===== src/rtl/led_hc595_driver.sv =====
// led_hc595_driver
// Serialises a 16-bit LED pattern onto two daisy-chained 74HC595 shift
// registers. A frame is sent only when the pattern differs from the last one
// sent, when an update is forced, or once after reset. All 595 control pins
// are driven straight from flops so they cannot glitch.
module led_hc595_driver #(
    parameter int unsigned CLK_DIV = 2,
    parameter int unsigned LED_W   = 16
) (
    input  logic             clk,
    input  logic             rst_n,
    input  logic [LED_W-1:0] led_in,
    input  logic             force_update,
    output logic             ser,
    output logic             srclk,
    output logic             rclk,
    output logic             oe_n,
    output logic             busy,
    output logic             frame_done
);

    typedef enum logic [2:0] {
        ST_IDLE     = 3'd0,
        ST_SETUP    = 3'd1,
        ST_CLK_HI   = 3'd2,
        ST_LATCH_HI = 3'd3,
        ST_LATCH_LO = 3'd4,
        ST_DONE     = 3'd5
    } state_t;

    // Last divider count of a half-phase and index of the final bit.
    localparam logic [7:0] DIV_LAST = 8'(CLK_DIV - 1);
    localparam logic [3:0] BIT_LAST = 4'(LED_W - 1);

    state_t             state_r;
    logic [7:0]         div_r;
    logic [3:0]         bit_cnt_r;
    logic [LED_W-1:0]   shift_r;
    logic [LED_W-1:0]   last_sent_r;
    logic               pending_r;
    logic               first_frame_r;

    logic               start_s;
    logic               div_end_s;

    // A frame is due when the pattern moved, a resend was asked for (now or
    // during the previous frame), or nothing valid has been latched yet.
    assign start_s   = (led_in != last_sent_r) | force_update | pending_r | first_frame_r;
    assign div_end_s = (div_r == DIV_LAST);

    // Frame sequencer: owns every state register and every output pin.
    always_ff @(posedge clk or negedge rst_n) begin
        if (!rst_n) begin
            state_r       <= ST_IDLE;
            div_r         <= 8'd0;
            bit_cnt_r     <= 4'd0;
            shift_r       <= '0;
            last_sent_r   <= '0;
            pending_r     <= 1'b0;
            first_frame_r <= 1'b1;
            ser           <= 1'b0;
            srclk         <= 1'b0;
            rclk          <= 1'b0;
            oe_n          <= 1'b1;
            busy          <= 1'b0;
            frame_done    <= 1'b0;
        end else begin
            // Resend requests arriving while a frame is in flight collapse
            // into one pending flag that is honoured on return to IDLE.
            if ((state_r != ST_IDLE) && force_update) begin
                pending_r <= 1'b1;
            end

            case (state_r)
                ST_IDLE: begin
                    frame_done <= 1'b0;
                    rclk       <= 1'b0;
                    srclk      <= 1'b0;
                    if (start_s) begin
                        // Snapshot the pattern; later changes wait for the
                        // next IDLE comparison, so only the newest is sent.
                        shift_r       <= led_in;
                        last_sent_r   <= led_in;
                        pending_r     <= 1'b0;
                        first_frame_r <= 1'b0;
                        busy          <= 1'b1;
                        ser           <= led_in[LED_W-1];
                        div_r         <= 8'd0;
                        bit_cnt_r     <= 4'd0;
                        state_r       <= ST_SETUP;
                    end else begin
                        ser <= 1'b0;
                    end
                end

                ST_SETUP: begin
                    // ser already stable; raise srclk after a full half-phase.
                    if (div_end_s) begin
                        div_r   <= 8'd0;
                        srclk   <= 1'b1;
                        state_r <= ST_CLK_HI;
                    end else begin
                        div_r <= div_r + 8'd1;
                    end
                end

                ST_CLK_HI: begin
                    if (div_end_s) begin
                        div_r <= 8'd0;
                        srclk <= 1'b0;
                        if (bit_cnt_r == BIT_LAST) begin
                            rclk    <= 1'b1;
                            state_r <= ST_LATCH_HI;
                        end else begin
                            // ser moves together with the falling srclk edge,
                            // keeping it steady around each rising edge.
                            bit_cnt_r <= bit_cnt_r + 4'd1;
                            shift_r   <= {shift_r[LED_W-2:0], 1'b0};
                            ser       <= shift_r[LED_W-2];
                            state_r   <= ST_SETUP;
                        end
                    end else begin
                        div_r <= div_r + 8'd1;
                    end
                end

                ST_LATCH_HI: begin
                    if (div_end_s) begin
                        div_r   <= 8'd0;
                        rclk    <= 1'b0;
                        state_r <= ST_LATCH_LO;
                    end else begin
                        div_r <= div_r + 8'd1;
                    end
                end

                ST_LATCH_LO: begin
                    if (div_end_s) begin
                        // Valid data now sits in the 595 outputs: unblank.
                        div_r      <= 8'd0;
                        frame_done <= 1'b1;
                        busy       <= 1'b0;
                        ser        <= 1'b0;
                        oe_n       <= 1'b0;
                        state_r    <= ST_DONE;
                    end else begin
                        div_r <= div_r + 8'd1;
                    end
                end

                ST_DONE: begin
                    frame_done <= 1'b0;
                    state_r    <= ST_IDLE;
                end

                default: begin
                    state_r    <= ST_IDLE;
                    div_r      <= 8'd0;
                    bit_cnt_r  <= 4'd0;
                    ser        <= 1'b0;
                    srclk      <= 1'b0;
                    rclk       <= 1'b0;
                    busy       <= 1'b0;
                    frame_done <= 1'b0;
                end
            endcase
        end
    end

endmodule


===== config.mk =====
export PLATFORM = asap7
export DESIGN_NAME = led_hc595_driver
export DESIGN_NICKNAME = d
export VERILOG_FILES = /design/src/rtl/led_hc595_driver.sv
export SDC_FILE = /design/constraint.sdc
export NUM_CORES = 1
export LEC_CHECK = 0
export BUFFER_PORTS_ARGS = -buffer_cell BUFx4_ASAP7_75t_R
export CAP_MARGIN = 20
export CORE_MARGIN = 2
export CORE_UTILIZATION = 59
export CORNER = TC
export CTS_CLUSTER_DIAMETER = 25
export CTS_CLUSTER_SIZE = 25
export DETAILED_ROUTE_END_ITERATION = 10
export PLACE_DENSITY = 0.8
export SYNTH_ARGS = -nofsm -noshare
export SYNTH_HDL_FRONTEND = slang
export SYNTH_SLANG_ARGS = --single-unit

===== constraint.sdc =====
# times in ps, capacitances in fF
create_clock -name clk -period 360 [get_ports clk]
set_input_delay 54 -clock clk [delete_from_list [all_inputs] [get_ports clk]]
set_output_delay 54 -clock clk [all_outputs]
set_load 1 [all_outputs]

* Word-level counts from Yosys, hierarchy flattened
Index checks and enable logic that the tools add are counted.
** Storage, ports and cells
- Bits in registers :: 54
- Bits of input ports :: 19
- Logic and storage cells :: 96
** Operators by class
- Add/subtract/negate cells :: 2
- Equality and inequality tests :: 15
- Muxes and demuxes :: 34
- Bitwise logic cells :: 10
- Reductions and logical operators :: 22
** Operator list (number)
- two-way mux 15 bit :: 3
- case mux 15 bit (2 select lines) :: 1
- case mux 8 bit (3 select lines) :: 1
- two-way mux 8 bit :: 2
- != test 16 bit :: 1
- AND reduction 4 bit :: 4
- two-way mux 3 bit :: 5
- case mux 3 bit (5 select lines) :: 1
- != test 2 bit, second input constant :: 7
- two-way mux 4 bit :: 3
- case mux 4 bit (3 select lines) :: 1
- OR reduction 3 bit :: 4
- OR reduction 4 bit :: 3
- two-way mux 1 bit :: 11
- case mux 1 bit (3 select lines) :: 3
- adder 8 x 1 -> 8 bit, second input constant :: 1
- equality test 8 x 1 -> 1 bit, second input constant :: 1
- AND reduction 2 bit :: 4
- NOT 1 bit :: 7
- equality test 3 x 2 -> 1 bit, second input constant :: 2
- equality test 3 bit, second input constant :: 2
- AND reduction 3 bit :: 2
- AND reduction 5 bit :: 1
- adder 4 x 1 -> 4 bit, second input constant :: 1
- 10 further kinds :: 12

* Longest topological paths before layout
Gate-level depths: netlist of run 1.
- Word-level depth :: 6
- Depth in mapped cells :: 7

* Worst setup path after synthesis of run 1
No wires, ideal clock.
- Path type :: reg2reg
- Start :: register bit_cnt_r[0]
- End :: register shift_r[10]
- Setup time :: 22.9 ps
- Arrival :: 253.9 ps
- Setup slack :: 83.2 ps
- Cell stages (with the launch flop) :: 7
- Path buffers :: 1
- Clock period less this slack :: 276.8 ps
- Cells stage by stage :: DFFASRHQNx1 -> OR4x1 -> AND5x1 -> OA21x2 -> BUFx6f -> OA211x2 -> AOI21x1
** On the way
- Word-level cells in the longest chain between the ends :: 3
** RTL lines
- from (decl) :: line 37 : logic [3:0] bit_cnt_r;
- from (signal assigned) :: line 117 : bit_cnt_r <= bit_cnt_r + 4'd1;
- equality test 4 bit :: line 111 : if (bit_cnt_r == BIT_LAST) begin
- != test 2 bit (no source line)
- AND reduction 4 bit (no source line)
- to (signal assigned) :: line 82 : shift_r <= led_in;
- to (signal assigned) :: line 118 : shift_r <= {shift_r[LED_W-2:0], 1'b0};
- to (decl) :: line 38 : logic [LED_W-1:0] shift_r;
Every way passes these cells.
A chain may end at the register's enable or synchronous reset.

* Worst setup path after layout of run 1
- Start :: register last_sent_r[3]
- End :: register shift_r[6]
** On the way
- Word-level cells in the longest chain between the ends :: 6
** RTL lines
- from (decl) :: line 39 : logic [LED_W-1:0] last_sent_r;
- from (signal assigned) :: line 83 : last_sent_r <= led_in;
- != test 16 bit :: line 48 : assign start_s = (led_in != last_sent_r) | force_update | pending_r | first_frame_r;
- bitwise OR 1 bit (3 in a row) :: line 48
- != test 2 bit (no source line)
- AND reduction 4 bit (no source line)
Every way passes these cells.

==> flow_metrics.env, run 1 <==
export IMPL_wl_m2_um=354
export IMPL_port_buffers=24
export IMPL_status="finished, final reports clean"
export IMPL_routedWlPerCell_um=2.07
export IMPL_synth_area_top_cells="DFFASRHQNx1 40%, OA211x2 7.2%, AOI21x1 6.6%"
export IMPL_rsz0062_at_grt="false"
export IMPL_track_usage_pct=6.91
export IMPL_placementRows=34
export IMPL_vias_per_cell=7.68
export IMPL_ctsHoldBuffers=0
export IMPL_worst_pin_slew_ps=167
export IMPL_initial_core_util_pct=60.4
export IMPL_yosysTopAreaCell="DFFASRHQNx1"
export IMPL_drc=0
export IMPL_min_period_ps=313
export IMPL_postCtsSetupBuffers=0
export IMPL_slowest_stage="DFFASRHQNx1"
export IMPL_fin_util_pct=67.6
export IMPL_synth_top_area_share_pct=39.8
export IMPL_die_w_um=13.3
export IMPL_grt_max_degree=55
export IMPL_timing_final_ws_setup_ps=47.2
export IMPL_cp_required_ps=402
export IMPL_synth_cell_types=41
export IMPL_numCtsBuffers=5
export IMPL_path_buf_inv=1
export IMPL_setup_viol=0
export IMPL_fillers=453
export IMPL_ff2ff_setup_slack_ps=47
export IMPL_worstPathArrival_ps=354
export IMPL_via_count=3794
export IMPL_grt_first_pass_wirelength_mm=1.66
export IMPL_layout_drive_gt1_share_pct=31.2
export IMPL_synth_seq_cells=54
export IMPL_drtIter0Drc=180
export IMPL_synth_most_common_cell="DFFASRHQNx1"
export IMPL_wl_m4_um=120
export IMPL_max_stage_delay_ps=77
export IMPL_fin_crit_sh_pct=86.9
export IMPL_antenna_cells=0
export IMPL_die_area_um2=178
export IMPL_synthTopCellsByCount="54 x DFFASRHQNx1, 38 x INVx1, 32 x OA211x2"
export IMPL_critical_path_top_delay_family="simple AND/OR/NAND/NOR gates"
export IMPL_core_area_um2=85.3
export IMPL_die_h_um=13.3
export IMPL_hold_violations=0
export IMPL_min_path_type="in2async"
export IMPL_path_clk_slew_ps=49
export IMPL_clk_latency_ps=61
export IMPL_async_flop_share_pct=100
export IMPL_worstReg2RegStart="last_sent_r[3]"
export IMPL_cts_sinks=54
export IMPL_cp_cell_sequence="XOR2x1, AND4x1, NAND3x2, OR3x1, BUFx3, AOI21x1"
export IMPL_syn_to_final_growth_pct=11.9
export IMPL_yosysWarnings=1
export IMPL_gr_total_overflow=0
export IMPL_vdd_drop_max_v=0.00206
export IMPL_place_gp_congestion=0.564
export IMPL_syn_area_um2=51.5
export IMPL_syn_inst=355
export IMPL_hpwlAfterDp_um=730
export IMPL_fmax_mhz=3200
export IMPL_cts_root_buffer="BUFx2"
export IMPL_critPathKind="reg2reg"
export IMPL_dr_pass1_iters=4
export IMPL_reg2regPathDepth=6
export IMPL_routed_wl_m3_um=526
export IMPL_powerDensity_nw_per_um2=4310
export IMPL_place_ws_ps=51.1
export IMPL_setup_tns_ps=0
export IMPL_cts_repair_resized=0
export IMPL_ys_flop_type="DFFASRHQNx1"
export IMPL_io_pins=25
export IMPL_fin_skew_ps=8.35
export IMPL_leakage_nw=46.5
export IMPL_grt_pass1_vias=3319
export IMPL_setup_worst_path_start_class="register"
export IMPL_drv_slew=0
export IMPL_drv_cap=0
export IMPL_yosysSeqAreaShare_pct=39.8
export IMPL_slew_headroom_pct=47.8
export IMPL_cts_tree="built"
export IMPL_r2r_end="shift_r[6]"
export IMPL_wl_mm=1.02
export IMPL_ant_nets=0
export IMPL_avgSynthCellArea_um2=0.145
export IMPL_crit_fanout=17
export IMPL_nets=444
export IMPL_crit_path_end_kind="register"
export IMPL_h_tree_depth=2
export IMPL_ctsLongestPathBuffers=2
[where the power goes]
| group | switching, mW | internal, mW |
|---|---|---|
| clock network | 0.0571 | 0.0387 |
| logic | 0.0175 | 0.0127 |
| registers | 0.00351 | 0.119 |
| total | 0.0781 | 0.170 |
[sequential cells by signal (all words and copies together) (netlist names), 3 cells and up]
register,count
div_r,8
state_r,3
last_sent_r,16
bit_cnt_r,4
shift_r,15
[cell families after synthesis]
logic type      Yosys count  synth area share, %
buf+inv                  62                 7.70
xor+xnor                 16                 5.41
simple gates             98                 19.3
compound gates          123                 27.5
fa+ha+maj                 1                0.255
flops                    54                 39.8
other cells               1               0.0849
[placed cells by master (no fill, tap or decap), types with 7 or more instances in the layout]
cell / count
DFFASRHQNx1: 54
TIEHIx1: 54
INVx1: 38
OA211x2: 32
AOI21x1: 29
AND2x2: 29
BUFx4: 24
AO32x1: 22
AO21x1: 21
XOR2x1: 15
AND3x1: 13
NOR2x1: 9
OR2x4: 9
AND4x1: 8
BUFx3: 8
NAND2x1: 7
[layout make-up]
type                    count  area, um2  area share [%]
clock buffers               7      0.773            1.34
clock inverters             1     0.0729           0.127
inverters                  40       1.79            3.11
multi-input cells         238       27.0            46.9
flip-flops and latches     54       20.5            35.5
well taps                  68       1.98            3.44
tie cells                  54       2.36            4.10
repair buffers             32       3.15            5.47
[worst register-to-register path: stages (launching register included)]
cell	delay (ps)
DFFASRHQNx1	77
XOR2x1	30
AND4x1	45
NAND3x2	31
OR3x1	47
BUFx3	40
AOI21x1	23
[how the worst max path moves through the flow]
stage,startpoint,to,slack (ps),cells after the start
after CTS,state_r[1],bit_cnt_r[1],48,5
after floorplan,bit_cnt_r[0],shift_r[10],83,6
after global placement,led_in[15],div_r[5],55,6
final,last_sent_r[3],shift_r[6],47,6
after detailed placement,led_in[3],shift_r[11],51,7
after global routing,last_sent_r[3],shift_r[11],38,6
[stage by stage]
stage               cells  power, mW  hold slack, ps  cell area (um2)
global route          494      0.256            5.98             57.6
CTS                   494      0.249            13.3             57.6
detailed placement    486      0.157            59.7             56.8
global placement      486      0.156            57.5             56.8
floorplan             408      0.144            27.3             53.8
finish                494      0.248            2.82             57.6
[routing by layer]
layer	track usage, %	vias up	part of all wire, %
M4	1.80	25	12
M7	0	-	0
M6	0	0	0
M1	-	1341	-
M3	14.2	297	51
M5	1.52	0	2.2
M2	16.0	2131	35
Note: power is estimated with default switching activity, not from simulation.
==> inputs of run 2 (changes only) <==
--- a/config.mk
+++ b/config.mk
@@ -5,6 +5,7 @@
 export SDC_FILE = /design/constraint.sdc
 export NUM_CORES = 1
 export LEC_CHECK = 0
+export ABC_AREA = 1
 export BUFFER_PORTS_ARGS = -buffer_cell BUFx4_ASAP7_75t_R
 export CAP_MARGIN = 20
 export CORE_MARGIN = 2
@@ -13,7 +14,7 @@
 export CTS_CLUSTER_DIAMETER = 25
 export CTS_CLUSTER_SIZE = 25
 export DETAILED_ROUTE_END_ITERATION = 10
-export PLACE_DENSITY = 0.8
+export PLACE_DENSITY = 0.83
 export SYNTH_ARGS = -nofsm -noshare
 export SYNTH_HDL_FRONTEND = slang
 export SYNTH_SLANG_ARGS = --single-unit
==> run 2 against run 1 <==
Compared with the run above:
- register-to-register slack worse by 24 ps
- sequential power grew to 2.7 times the previous value
- core utilization up 2.2 points
- critical path type unchanged
==> flow_metrics.env, run 2 <==
export IMPL_status="finished, final reports clean"
export IMPL_seqCellArea_um2=20.5
export IMPL_fillers=468
export IMPL_die_h_um=13.4
export IMPL_synth_area_top_cells="DFFASRHQNx1 39%, NOR2x1 8.7%, OAI21x1 7.6%"
export IMPL_antenna_cells=0
export IMPL_core_area_um2=85.8
export IMPL_hpwlAfterDp_um=695
export IMPL_synth_top_area_share_pct=39.1
export IMPL_timing_final_ws_setup_ps=22.7
export IMPL_layout_drive_gt1_share_pct=23.0
export IMPL_largestRegisters="last_sent_r (16), shift_r (15), div_r (8)"
export IMPL_seqPwrFrac_pct=30.7
export IMPL_ctsHoldBuffers=0
export IMPL_multi_input_area_um2=28.9
export IMPL_track_usage_pct=6.22
export IMPL_cts_sinks=54
export IMPL_max_stage_delay_ps=92
export IMPL_hold_violations=0
export IMPL_p_comb_share_pct=62.2
export IMPL_crit_fanout=6
export IMPL_powerDensity_nw_per_um2=18200
export IMPL_fin_util_pct=69.8
export IMPL_fmax_mhz=2970
export IMPL_synth_most_common_cell="DFFASRHQNx1"
export IMPL_path_clk_slew_ps=50
export IMPL_routedWlPerCell_um=1.68
export IMPL_drc=0
export IMPL_pwr_share_clk_pct=7.1
export IMPL_synth_seq_cells=54
export IMPL_port_buffers=24
export IMPL_vias_per_cell=6.26
export IMPL_fin_skew_ps=7.10
export IMPL_placementRows=34
export IMPL_critPathKind="reg2reg"
export IMPL_setup_worst_path_start_class="register"
export IMPL_vdd_drop_max_v=0.00530
export IMPL_holdWs_ps=2.62
export IMPL_syn_inst=377
export IMPL_min_path_type="in2async"
export IMPL_ys_flop_type="DFFASRHQNx1"
export IMPL_dr_pass1_iters=3
export IMPL_postCtsSetupBuffers=0
export IMPL_slowest_stage="DFFASRHQNx1"
export IMPL_largest_register="last_sent_r"
export IMPL_worstPathArrival_ps=381
export IMPL_numCtsBuffers=5
export IMPL_h_tree_depth=2
export IMPL_yosysWarnings=1
export IMPL_via_count=3312
export IMPL_initial_core_util_pct=61.1
export IMPL_drv_cap=0
export IMPL_worst_pin_slew_ps=159
export IMPL_gr_total_overflow=0
export IMPL_synth_cell_types=25
export IMPL_setup_viol=0
export IMPL_slew_headroom_pct=50.4
export IMPL_drv_slew=0
export IMPL_cp_common_cell="NOR2x1"
export IMPL_leakage_nw=38.7
export IMPL_avgSynthCellArea_um2=0.139
export IMPL_p_sw_mw=0.528
export IMPL_mostFrequentLayoutCells="54 x DFFASRHQNx1, 54 x TIEHIx1, 52 x NOR2x1, 45 x INVx1, 45 x NAND2x1"
export IMPL_cts_repair_resized=0
export IMPL_fin_total_pwr_mw=1.09
export IMPL_setup_tns_ps=0
export IMPL_largest_reg_flops=16
export IMPL_wl_um=890
export IMPL_ctsLongestPathBuffers=2
export IMPL_cts_tree="built"
export IMPL_crit_path_end_kind="register"
export IMPL_place_gp_congestion=0.580
export IMPL_grt_first_pass_wirelength_mm=1.50
export IMPL_yosysSeqAreaShare_pct=39.1
export IMPL_cp_cell_sequence="INVx1, AND3x1, NOR2x1, NAND2x1, NOR3x1, OAI21x1, NOR2x1, NOR2x1"
export IMPL_swShare_pct=48.4
export IMPL_syn_to_final_growth_pct=14.2
export IMPL_fin_crit_sh_pct=93.7
export IMPL_yosysTopAreaCell="DFFASRHQNx1"
export IMPL_rsz0062_at_grt="false"
export IMPL_drtIter0Drc=58
export IMPL_place_ws_ps=31.0
export IMPL_io_pins=25
export IMPL_syn_area_um2=52.4
export IMPL_synthTopCellsByCount="54 x DFFASRHQNx1, 52 x NOR2x1, 45 x INVx1, 45 x NAND2x1, 34 x OAI21x1"
export IMPL_async_flop_share_pct=100
export IMPL_min_period_ps=337
export IMPL_cp_required_ps=404
export IMPL_grt_pass1_vias=3213
export IMPL_nets=479
export IMPL_ant_nets=0
export IMPL_grt_max_degree=55
export IMPL_die_w_um=13.4
export IMPL_clk_latency_ps=60
export IMPL_cts_root_buffer="BUFx2"
export IMPL_die_area_um2=180
export IMPL_p_int_mw=0.563
-- run 2: cell type report --
cell class,instances,area share (%)
Multi-Input combinational cell,266,48.3
Clock buffer,6,0.731
Tap cell,68,3.31
Clock inverter,2,0.268
Sequential cell,54,34.2
Tie cell,54,3.95
Timing Repair Buffer,32,5.65
Inverter,47,3.53
-- run 2: stage by stage --
stage / instances / area (um2)
final: 529 / 59.8
after global routing: 529 / 59.8
after CTS: 529 / 59.8
after detailed placement: 521 / 59.2
after global placement: 521 / 59.2
after floorplan: 430 / 54.7
-- run 2: worst paths after layout --
| kind | start | to | slack (ps) | depth (start not counted) |
|---|---|---|---|---|
| worst min-delay path | rst_n | last_sent_r[12] | 3 | 1 |
| worst min register to register | srclk | srclk | 56 | 1 |
| max in group asynchronous | rst_n | oe_n | 269 | 1 |
| min in group clk | led_in[11] | last_sent_r[11] | 16 | 3 |
| worst max register to register | state_r[2] | bit_cnt_r[0] | 23 | 8 |
| worst max-delay path | state_r[2] | bit_cnt_r[0] | 23 | 8 |
-- run 2: layer usage --
layer  up-vias  GRT usage, %  routed length, um
M1        1301             -                  -
M2        1836          13.8                330
M3         150          13.6                468
M4          25          1.29                 67
M5           0          1.37                 23
M6           0             0                  0
M7           -             0                  0
-- run 2: critical path, delay by kind of cell, from the launching register on --
kind	cells	cell delay, ps
DFF	1	92
buffers and inverters	1	37
and+or+nand+nor	6	160
AOI/OAI and AO/OA	1	29
-- run 2: cells by family after synthesis --
group           after synthesis  synth area share (%)
simple gates                156                  29.6
flops                        54                  39.1
compound gates               84                  17.6
other cells                   1                0.0835
buf+inv                      56                  5.65
xor+xnor                     26                  7.96
-- run 2: power groups by stage --
stage                     Clock [mW]  Sequential [mW]  Combinational, mW
after global routing          0.0842            0.341              0.714
final                         0.0779            0.335              0.678
after detailed placement           0            0.343              0.678
after global placement             0            0.340              0.670
after floorplan                    0            0.332              0.602
after CTS                     0.0789            0.336              0.681
==> inputs of run 3 (changes only) <==
--- a/config.mk
+++ b/config.mk
@@ -9,12 +9,12 @@
 export BUFFER_PORTS_ARGS = -buffer_cell BUFx4_ASAP7_75t_R
 export CAP_MARGIN = 20
 export CORE_MARGIN = 2
-export CORE_UTILIZATION = 59
+export CORE_UTILIZATION = 55
 export CORNER = TC
 export CTS_CLUSTER_DIAMETER = 25
 export CTS_CLUSTER_SIZE = 25
 export DETAILED_ROUTE_END_ITERATION = 10
-export PLACE_DENSITY = 0.83
+export PLACE_DENSITY = 0.81
 export SYNTH_ARGS = -nofsm -noshare
 export SYNTH_HDL_FRONTEND = slang
 export SYNTH_SLANG_ARGS = --single-unit
==> constraint.sdc (replaced) <==
# times in ps, capacitances in fF
create_clock -name clk -period 300 [get_ports clk]
set_input_delay 45 -clock clk [delete_from_list [all_inputs] [get_ports clk]]
set_output_delay 45 -clock clk [all_outputs]
set_load 1 [all_outputs]
==> run 3 against run 2 <==
Compared with the run above:
- first-iteration DRC count up 16%
- critical endpoint is now last_sent_r[1]
- sequential share of layout area decreased by 1.9 points
- via count grew 4.7%
- non-clock buffer count grew 36
- register-to-register slack worse by 16 ps
- critical path type unchanged
- global-route usage down 0.20 points
- die area increased by 5.1%
==> flow_metrics.env, run 3 (synthesized netlist as in run 2, its figures left out) <==
export IMPL_drc=0
export IMPL_cp_required_ps=341
export IMPL_fillers=485
export IMPL_worstPathArrival_ps=334
export IMPL_dr_pass1_iters=4
export IMPL_fin_crit_sh_pct=97.6
export IMPL_initial_core_util_pct=57.4
export IMPL_crit_path_end_kind="register"
export IMPL_placementRows=35
export IMPL_status="finished, final reports clean"
export IMPL_vias_per_cell=6.12
export IMPL_min_period_ps=293
export IMPL_slowest_stage="DFFASRHQNx1"
export IMPL_port_buffers=24
export IMPL_ant_nets=0
export IMPL_setup_viol=0
export IMPL_crit_fanout=6
export IMPL_gr_total_overflow=0
export IMPL_min_path_type="in2reg"
export IMPL_fin_util_pct=69.4
export IMPL_grt_pass1_vias=3270
export IMPL_die_w_um=13.8
export IMPL_drv_slew=0
export IMPL_leakage_nw=43.8
export IMPL_grtUsagem2_pct=13.5
export IMPL_cp_cell_sequence="XOR2x2, NAND2x1, NOR2x1, NAND2x1, NOR2x1, AOI21x1, BUFx3, BUFx3, OAI21x1"
export IMPL_clk_latency_ps=62
export IMPL_h_tree_depth=2
export IMPL_stdcell_area_um2=63.4
export IMPL_die_area_um2=189
export IMPL_hpwlAfterDp_um=722
export IMPL_io_pins=25
export IMPL_syn_to_final_growth_pct=21.0
export IMPL_m4_usage_pct=1.00
export IMPL_core_area_um2=91.3
export IMPL_antenna_cells=0
export IMPL_grt_first_pass_wirelength_mm=1.54
export IMPL_fmax_mhz=3420
export IMPL_cts_sinks=54
export IMPL_max_stage_delay_ps=75
export IMPL_largest_reg_flops=16
export IMPL_setup_worst_path_start_class="register"
export IMPL_wl_um=930
export IMPL_largestRegisters="last_sent_r (16), shift_r (15), div_r (8)"
export IMPL_worstReg2RegStart="last_sent_r[10]"
export IMPL_numCtsBuffers=5
export IMPL_hold_violations=0
export IMPL_startpoint="last_sent_r[10]"
export IMPL_place_area_um2=60.6
export IMPL_mostFrequentLayoutCells="54 x DFFASRHQNx1, 54 x TIEHIx1, 52 x NOR2x1, 43 x INVx1, 42 x NAND2x1"
export IMPL_nets=515
export IMPL_fin_skew_ps=8.17
export IMPL_largest_register="last_sent_r"
export IMPL_top_usage_layer="M2"
export IMPL_cts_root_buffer="BUFx2"
export IMPL_hold_start="led_in[5]"
export IMPL_critPathKind="reg2reg"
export IMPL_slew_headroom_pct=66.2
export IMPL_path_clk_slew_ps=54
export IMPL_routedWlPerCell_um=1.64
export IMPL_vdd_drop_max_v=0.00716
export IMPL_grt_max_degree=42
export IMPL_drv_cap=0
export IMPL_place_gp_congestion=0.576
export IMPL_layout_drive_gt1_share_pct=29.6
export IMPL_gr_usage_m3_pct=12.8
export IMPL_rsz0062_at_grt="true"
export IMPL_powerDensity_nw_per_um2=22600
export IMPL_cts_tree="built"
export IMPL_via_count=3469
export IMPL_drtIter0Drc=67
export IMPL_track_usage_pct=6.02
export IMPL_die_h_um=13.8
export IMPL_ctsLongestPathBuffers=2
export IMPL_worst_pin_slew_ps=108
## run 3: area by class of cell
type	instances	area (um2)	area share (%)
Multi-Input combinational cell	266	29.1	45.9
Sequential cell	54	20.5	32.3
Timing Repair Buffer	68	6.66	10.5
Tie cell	54	2.36	3.73
Inverter	47	2.14	3.38
Tap cell	70	2.04	3.22
Clock buffer	5	0.365	0.575
Clock inverter	3	0.248	0.391
## run 3: through the flow
step	hold slack, ps	setup slack (ps)	std cells	TNS, ps	total power, mW
floorplan	18.3	-30.0	430	-362	1.13
global placement	58.1	4.29	537	0	1.25
detailed placement	58.5	0.604	537	0	1.26
CTS	4.39	2.30	551	0	1.37
global route	0.915	-4.37	567	-34.2	1.49
finish	3.89	7.21	567	0	1.43
## run 3: final timing paths
path | end | slack (ps) | cells after the start
worst max-delay path | last_sent_r[1] | 7 | 9
worst min register to register | last_sent_r[14] | 56 | 1
max in group asynchronous | state_r[0] | 207 | 3
worst min-delay path | last_sent_r[5] | 4 | 3
worst max register to register | last_sent_r[1] | 7 | 9
min in group asynchronous | last_sent_r[12] | 6 | 2
## run 3: routing by layer
layer  vias up  share of wire (%)  wire length, um
M1        1373                  -                -
M2        1943                 37              343
M3         128                 53              495
M4          25                6.8               63
M5           0                2.9               27
M6           0                  0                0
M7           -                  0                0
## run 3: timing repair
action | in CTS | in global routing
setup buffers | 5 | 15
resized for setup | 1 | 6
hold buffers | 1 | 0
pin swaps | 0 | 7
endpoints found under the setup margin | 16 | 36
endpoints found under the hold margin | 38 | 0
gates cloned | 0 | 1
## run 3: where the power goes
group | internal (mW) | switching, mW
clock network | 0.0222 | 0.0733
logic | 0.414 | 0.531
registers | 0.330 | 0.0606
total | 0.766 | 0.665
## run 3: critical path, delay by kind of cell (launching register included)
kind | cells | cell delay, ps
AOI/OAI and AO/OA | 2 | 42
xor gates and xnor gates | 1 | 42
buffers and inverters | 2 | 56
DFF | 1 | 75
and+or+nand+nor | 4 | 54
